File: config.mk
export PLATFORM = asap7
export DESIGN_NAME = step_burst_scheduler
export DESIGN_NICKNAME = d
export VERILOG_FILES = /design/src/rtl/step_burst_scheduler.sv
export SDC_FILE = /design/constraint.sdc
export NUM_CORES = 1
export LEC_CHECK = 0
export CORE_MARGIN = 1
export CORE_UTILIZATION = 40
export CORNER = WC
export DETAILED_ROUTE_END_ITERATION = 7
export DONT_BUFFER_PORTS = 1
export PLACE_DENSITY_LB_ADDON = 0.05
export SYNTH_ARGS = -nofsm -noshare
export SYNTH_HDL_FRONTEND = slang
export SYNTH_SLANG_ARGS = --single-unit
File: constraint.sdc
# times in ps, capacitances in fF
create_clock -name clk -period 380 [get_ports clk]
set_input_delay 114 -clock clk [delete_from_list [all_inputs] [get_ports clk]]
set_output_delay 114 -clock clk [all_outputs]
set_load 5 [all_outputs]
File: src/rtl/step_burst_scheduler.sv
// Round-robin scheduler sharing one step-driven counter between two requesters.
// Each grant issues a burst of single-cycle step pulses separated by a programmable gap.
module step_burst_scheduler #(
    parameter int LENW = 8,
    parameter int GAPW = 4
) (
    input  logic            clk,
    input  logic            rst,
    input  logic [1:0]      req,
    input  logic [LENW-1:0] len0,
    input  logic [LENW-1:0] len1,
    input  logic [GAPW-1:0] gap,
    input  logic            abort,
    output logic [1:0]      gnt,
    output logic            step,
    output logic            busy,
    output logic [1:0]      done,
    output logic            aborted,
    output logic [LENW-1:0] steps_left,
    output logic [2:0]      dbg_state
);

    typedef enum logic [2:0] {
        S_IDLE  = 3'd0,
        S_GRANT = 3'd1,
        S_STEP  = 3'd2,
        S_GAP   = 3'd3,
        S_DONE  = 3'd4
    } state_t;

    state_t          state_q, state_d;
    logic            owner_q, owner_d;
    logic            last_q, last_d;
    logic            abort_q, abort_d;
    logic [LENW-1:0] left_q, left_d;
    logic [GAPW-1:0] gap_lat_q, gap_lat_d;
    logic [GAPW-1:0] gap_cnt_q, gap_cnt_d;

    logic [1:0]      gnt_q, done_q;
    logic            step_q, busy_q, aborted_q;

    always_comb begin
        state_d   = state_q;
        owner_d   = owner_q;
        last_d    = last_q;
        abort_d   = abort_q;
        left_d    = left_q;
        gap_lat_d = gap_lat_q;
        gap_cnt_d = gap_cnt_q;
        case (state_q)
            S_IDLE: begin
                abort_d = 1'b0;
                if (req != 2'b00) begin
                    // Contention goes to whoever was not served last.
                    owner_d   = (req == 2'b11) ? ~last_q : req[1];
                    left_d    = owner_d ? len1 : len0;
                    gap_lat_d = gap;
                    state_d   = S_GRANT;
                end
            end
            S_GRANT: begin
                if (abort) begin
                    abort_d = 1'b1;
                    state_d = S_DONE;
                end else if (left_q == '0) begin
                    state_d = S_DONE;
                end else begin
                    state_d = S_STEP;
                end
            end
            S_STEP: begin
                // The pulse in this cycle is already on the wire, so it always counts.
                left_d = left_q - 1'b1;
                if (abort) begin
                    abort_d = 1'b1;
                    state_d = S_DONE;
                end else if (left_q == LENW'(1)) begin
                    state_d = S_DONE;
                end else if (gap_lat_q == '0) begin
                    state_d = S_STEP;
                end else begin
                    gap_cnt_d = gap_lat_q;
                    state_d   = S_GAP;
                end
            end
            S_GAP: begin
                if (abort) begin
                    abort_d = 1'b1;
                    state_d = S_DONE;
                end else if (gap_cnt_q == GAPW'(1)) begin
                    state_d = S_STEP;
                end else begin
                    gap_cnt_d = gap_cnt_q - 1'b1;
                end
            end
            S_DONE: begin
                last_d  = owner_q;
                abort_d = 1'b0;
                left_d  = '0;
                state_d = S_IDLE;
            end
            default: begin
                state_d = S_IDLE;
            end
        endcase
    end

    always_ff @(posedge clk or negedge rst) begin
        if (!rst) begin
            state_q   <= S_IDLE;
            owner_q   <= 1'b0;
            last_q    <= 1'b1;
            abort_q   <= 1'b0;
            left_q    <= '0;
            gap_lat_q <= '0;
            gap_cnt_q <= '0;
            gnt_q     <= 2'b00;
            step_q    <= 1'b0;
            busy_q    <= 1'b0;
            done_q    <= 2'b00;
            aborted_q <= 1'b0;
        end else begin
            state_q   <= state_d;
            owner_q   <= owner_d;
            last_q    <= last_d;
            abort_q   <= abort_d;
            left_q    <= left_d;
            gap_lat_q <= gap_lat_d;
            gap_cnt_q <= gap_cnt_d;
            // Outputs are registered from the next state so they line up with state_q.
            gnt_q     <= (state_d == S_IDLE) ? 2'b00 : (owner_d ? 2'b10 : 2'b01);
            step_q    <= (state_d == S_STEP);
            busy_q    <= (state_d != S_IDLE);
            done_q    <= (state_d == S_DONE) ? (owner_d ? 2'b10 : 2'b01) : 2'b00;
            aborted_q <= (state_d == S_DONE) && abort_d;
        end
    end

    assign gnt        = gnt_q;
    assign step       = step_q;
    assign busy       = busy_q;
    assign done       = done_q;
    assign aborted    = aborted_q;
    assign steps_left = left_q;
    assign dbg_state  = state_q;

endmodule

Yosys cells after proc, flatten, opt, wreduce, memory -nomap -nowiden
Cells that the tools add are included.
{"block": "word_totals", "output_inout_bits": 18, "input_bits": 25, "ff_bits": 29, "wordCells": 70}
{"block": "op_classes", "addsub": 2, "mux": 26, "reduce_logical": 14, "bitwise": 1, "eq_ne": 15}
{"operator": "case mux 8 bit (3 select lines)", "n": 1}
{"operator": "2-to-1 mux 3 bit", "n": 7}
{"operator": "2-to-1 mux 4 bit", "n": 5}
{"operator": "2-to-1 mux 8 bit", "n": 2}
{"operator": "!= test 2 bit (second input constant)", "n": 6}
{"operator": "case mux 3 bit (4 select lines)", "n": 1}
{"operator": "== test 3 x 2 -> 1 bit (second input constant)", "n": 3}
{"operator": "== test 8 x 1 -> 1 bit (second input constant)", "n": 1}
{"operator": "logical NOT 8 bit", "n": 1}
{"operator": "case mux 4 bit (2 select lines)", "n": 1}
{"operator": "subtractor 8 x 1 -> 8 bit (second input constant)", "n": 1}
{"operator": "== test 3 bit (second input constant)", "n": 2}
{"operator": "logical NOT 3 bit", "n": 2}
{"operator": "2-to-1 mux 2 bit", "n": 3}
{"operator": "AND reduction 6 bit", "n": 1}
{"operator": "nonzero test 3 bit", "n": 2}
{"operator": "2-to-1 mux 1 bit", "n": 5}
{"operator": "== test 4 x 1 -> 1 bit (second input constant)", "n": 1}
{"operator": "logical NOT 4 bit", "n": 1}
{"operator": "AND reduction 2 bit", "n": 2}
{"operator": "nonzero test 2 bit", "n": 2}
{"operator": "subtractor 4 x 1 -> 4 bit (second input constant)", "n": 1}
{"operator": "== test 3 x 1 -> 1 bit (second input constant)", "n": 1}
{"operator": "OR reduction 3 bit", "n": 1}
{"operator": "5 further kinds", "n": 5}

Longest topological paths before layout
{"block": "logic_depth", "depth_word": 7, "mapped_depth": 7, "depth_no_buf": 5}

Least setup slack after synthesis
No wires, ideal clock.
{"block": "synth_timing", "path_type": "register -> register", "from": "register state_q[0] (netlist: dbg_state[0])", "to": "register gap_cnt_q[0]", "n_path_buf": 2, "stages_incl_launch_ff": 8, "t_required_ps": 347.6, "arrival_time_ps": 383.7, "period_less_slack_ps": 416.2, "slack_ps": -36.2, "setup_ps": 32.4, "cell_sequence": "DFFASRHQNx1 > INVx1 > OR5x1 > OA22x2 > BUFx12f > NAND2x1 > OA211x2 > BUFx6f"}
{"block": "synth_between", "elab_chain_cells": 3, "word_cells_on_any_way": 10, "classes_between": "eq/ne (7); mux (1); reduce/logical (2)"}
{"item": "start, declared", "line_no": "31", "rtl": "state_t state_q, state_d;"}
{"item": "start signal, assigned", "line_no": "123", "rtl": "state_q <= state_d;"}
{"item": "== test 3 x 2 -> 1 bit", "line_no": "50", "rtl": "case (state_q)"}
{"item": "!= test 2 bit (no source line) or nonzero test 2 bit (tied branches)"}
{"item": "AND reduction 6 bit (no source line)"}
{"item": "end signal, assigned", "line_no": "129", "rtl": "gap_cnt_q <= gap_cnt_d;"}
{"item": "end, declared", "line_no": "37", "rtl": "logic [GAPW-1:0] gap_cnt_q, gap_cnt_d;"}
Several ways; a longest one is shown, not always the timed one.
A chain may end at the register's enable or synchronous reset.

Worst setup path in the final report
{"block": "layout_timing", "from": "register state_q[1] (netlist: dbg_state[1])", "to": "output dbg_state[1]"}
{"item": "end, declared", "line_no": "20", "rtl": "output logic [2:0] dbg_state"}
No word-level cell between the ends.

==> metrics.md <==
| Metric | Value |
|---|---|
| Outcome | `finished, final reports clean` |
| WL per Instance | `1.94 um` |
| Total wire length | `603 um` |
| Switching portion of total power | `43.0%` |
| CTS tree | `built` |
| Via count | `2078` |
| Int Power | `between 0.0002 and 0.0003 W` |
| Clock latency on the worst-skew pair | `about 74 ps` |
| Hold Slack | `approximately 35 ps` |
| CTS root buf | `BUFx2` |
| Synth cell types | `29` |
| Flop pwr share | `between 20 and 30%` |
| Number of global-route vias before repair | `around 1900` |
| Combinational fraction of design power | `between 60% and 70%` |
| CTS clk-pin slew, worst paths | `45 ps` |
| Top FF cell, synth | `DFFASRHQNx1` |
| Place WS | `~0.90 ps` |
| Final worst slack | `just over 5 ps` |
| CTS Buf Count | `5` |
| Die H | `approximately 10 um` |
| Yosys reg bits | `29` |
| Main combinational cell family by area after synthesis | `compound AO/OA/AOI/OAI gates` |
| Critical path launch point type | `flop` |
| First-pass GRT wire length | `about 940 um` |
| FP Rows | `29` |
| I/O pin total | `43` |
| Worst Clk Skew | `a little over 8 ps` |
| Fillcell total | `roughly 350` |
| Synth top cells by count | `29 x DFFASRHQNx1, 27 x INVx1, 24 x AO21x1` |
| Leading area contributor after synthesis | `DFFASRHQNx1` |
| Total power | `0.000489 W` |
| YS warnings | `1` |
| CP bufs+invs | `2` |
| Effective utilization at floorplan | `between 40% and 50%` |
| DP HPWL | `~450 um` |
| Top post-synthesis cells by area | `DFFASRHQNx1 42%, AO21x1 8.1%, AO32x1 6.3%` |
| Footprint of the multi-input gates | `12.3 um2` |
| P_sw | `approximately 0.00021 W` |
| Via/cell ratio | `6.68` |
| Most common cell in the netlist | `DFFASRHQNx1` |
| ANT cells | `0` |
| CTS sink count | `29` |
| Hold Path Class | `input port to async pin` |
| Post-synth top area share | `about 42%` |
| Cell Chain, Critical Path | `INVx3, BUFx6f` |
| Slew HR | `roughly 52%` |
| Largest net degree at the start of global routing | `22` |
| Fin nets | `between 200 and 300` |
| Power Density | `between 15000 and 20000 nW/um2` |
| Worst VDD drop | `around 0.003 V` |
| Crit Path Max Fanout | `5` |
| Crit path max-delay family | `flip-flops` |
| Post-synthesis xor/xnor area fraction | `0%` |
| Share of cells above drive strength 1 | `between 30% and 40%` |
| Worst setup path category | `flop to output pin` |
| Global route total overflow | `0` |
| Violation count after the first detailed-route iteration | `between 60 and 70` |
| Die W | `~10 um` |
| Clock power share | `10.9%` |
| Clk buf depth | `2` |
| Crit-path max cell delay | `about 120 ps` |
| # H-tree levels | `2` |
| Minimum clock period | `~370 ps` |
| CP arrival | `~260 ps` |
| Worst setup EP type | `output pin` |
| Area of the core | `between 60 and 70 um2` |
| Die ar. | `around 100 um2` |
| Routability-driven placement congestion ratio | `~0.53` |
| Max_cap viols | `0` |
| # DRC | `0` |
| Critical path required time | `approximately 270 ps` |
| Sequential Area | `about 11 um2` |
| Adder-cell area share of the yosys netlist | `0%` |
| Hold Fails Final Rpt | `0` |
| Total track usage | `under 10%` |
| Post-Synthesis Cells | `just under 200` |
| Avg Cell Area, Syn | `~0.13 um2` |
| Max stage delay cell, worst path | `DFFASRHQNx1` |
| Compound-gate portion of the synthesized area | `between 20 and 30%` |
| Area Growth Syn to Fin | `22.6%` |
| Pins Over Slew Limit | `0` |
| Fin crit share | `between 90% and 100%` |
| Post-synthesis simple-gate area fraction | `18.4%` |
| # port buffers | `0` |
| Fin Setup TNS | `0 ps` |
| RSZ-0062 raised after global routing | `yes` |
| Max Freq | `2.67 GHz` |
| Final setup vio count | `0` |
| Fraction of registers with async set/reset | `between 90% and 100%` |
| Worst-margin pin slew | `152 ps` |
| Leak | `296 nW` |
| Register area share after synthesis | `a little over two fifths` |
| DRT Pass-1 Iters | `4` |
| Synthesized cell area | `~26 um2` |
| DRT antenna net count | `0` |
-- per-stage QoR --
stage	instance area (um2)	utilization, %	instances
after floorplan	27.3	-	222
after global placement	29.4	47.0	289
after detailed placement	29.4	47.0	289
after CTS	31.1	49.7	306
after global routing	31.8	50.8	311
final	31.8	50.8	311
-- state kept, by name, summed over array words and instances (netlist names) --
register and count:
gap_lat_q 4, aborted 1, owner_q 1, abort_q 1, dbg_state 3, last_q 1
steps_left 8, gap_cnt_q 4, gnt 2, busy 1, step 1, done 2
-- cell type report --
cell class	count	area share, %
Multi-Input combinational cell	118	38.6
Sequential cell	29	34.6
Tie cell	29	3.99
Inverter	29	4.54
Clock buffer	8	2.66
Tap cell	58	5.32
Timing Repair Buffer	40	10.2
-- routing by layer --
metal | global-route usage, % | vias to the layer above | wire (um)
M5 | 3.15 | 0 | 40
M4 | 2.33 | 43 | 42
M2 | 15.3 | 1143 | 216
M3 | 15.8 | 127 | 304
M1 | - | 765 | -
M6 | 0 | 0 | 0
M7 | 0 | - | 0
-- layout by cell type (no fill, tap or decap), types with 4 or more instances in the layout --
| cell type | Yosys | final |
|---|---|---|
| AO21x1 | 24 | 23 |
| OA211x2 | 10 | 10 |
| NAND2x1 | 12 | 11 |
| TIEHIx1 | 1 | 29 |
| AOI21x1 | 4 | 4 |
| AND2x2 | 13 | 11 |
| NOR2x1 | 4 | 4 |
| BUFx3 | 2 | 8 |
| BUFx2 | 13 | 35 |
| OA21x2 | 5 | 5 |
| AO32x1 | 14 | 14 |
| AND3x1 | 10 | 9 |
| OAI22x1 | 5 | 5 |
| INVx1 | 27 | 19 |
| DFFASRHQNx1 | 29 | 29 |
| INVx2 | 2 | 8 |
-- repair_timing --
item / in CTS / in global routing
setup buffers: 7 / 5
hold buffers: 2 / 0
pin swaps: 2 / 8
setup endpoints to repair: 10 / 21
gates resized for setup: 7 / 10
endpoints found under the hold margin: 21 / 0
-- logic make-up (layout without fill, tap and decap cells) --
family	count (synthesis)	after routing
other cells	1	29
compound gates	67	67
flops	29	29
simple gates	51	51
buf+inv	46	77
-- power by group through the flow --
stage,registers [W],clock network (W),logic (W)
finish,0.000138,0.0000531,0.000298
detailed placement,0.000142,0,0.000268
global route,0.000141,0.0000565,0.000311
floorplan,0.000142,0,0.000239
CTS,0.000138,0.0000541,0.000284
global placement,0.000141,0,0.000267
-- final timing paths --
| kind | to | slack (ps) | from | cells after the start |
|---|---|---|---|---|
| max | dbg_state[1] | 5 | dbg_state[1] | 2 |
| min | dbg_state[0] | 35 | rst | 1 |
| max reg2reg | steps_left[0] | 6 | dbg_state[1] | 6 |
| min reg2reg | gap_cnt_q[3] | 90 | gap_cnt_q[3] | 1 |
| max in group asynchronous | last_q | 243 | rst | 1 |
| min in group clk | gap_lat_q[0] | 38 | gap[0] | 1 |
Power figures use the tool's default switching activity.
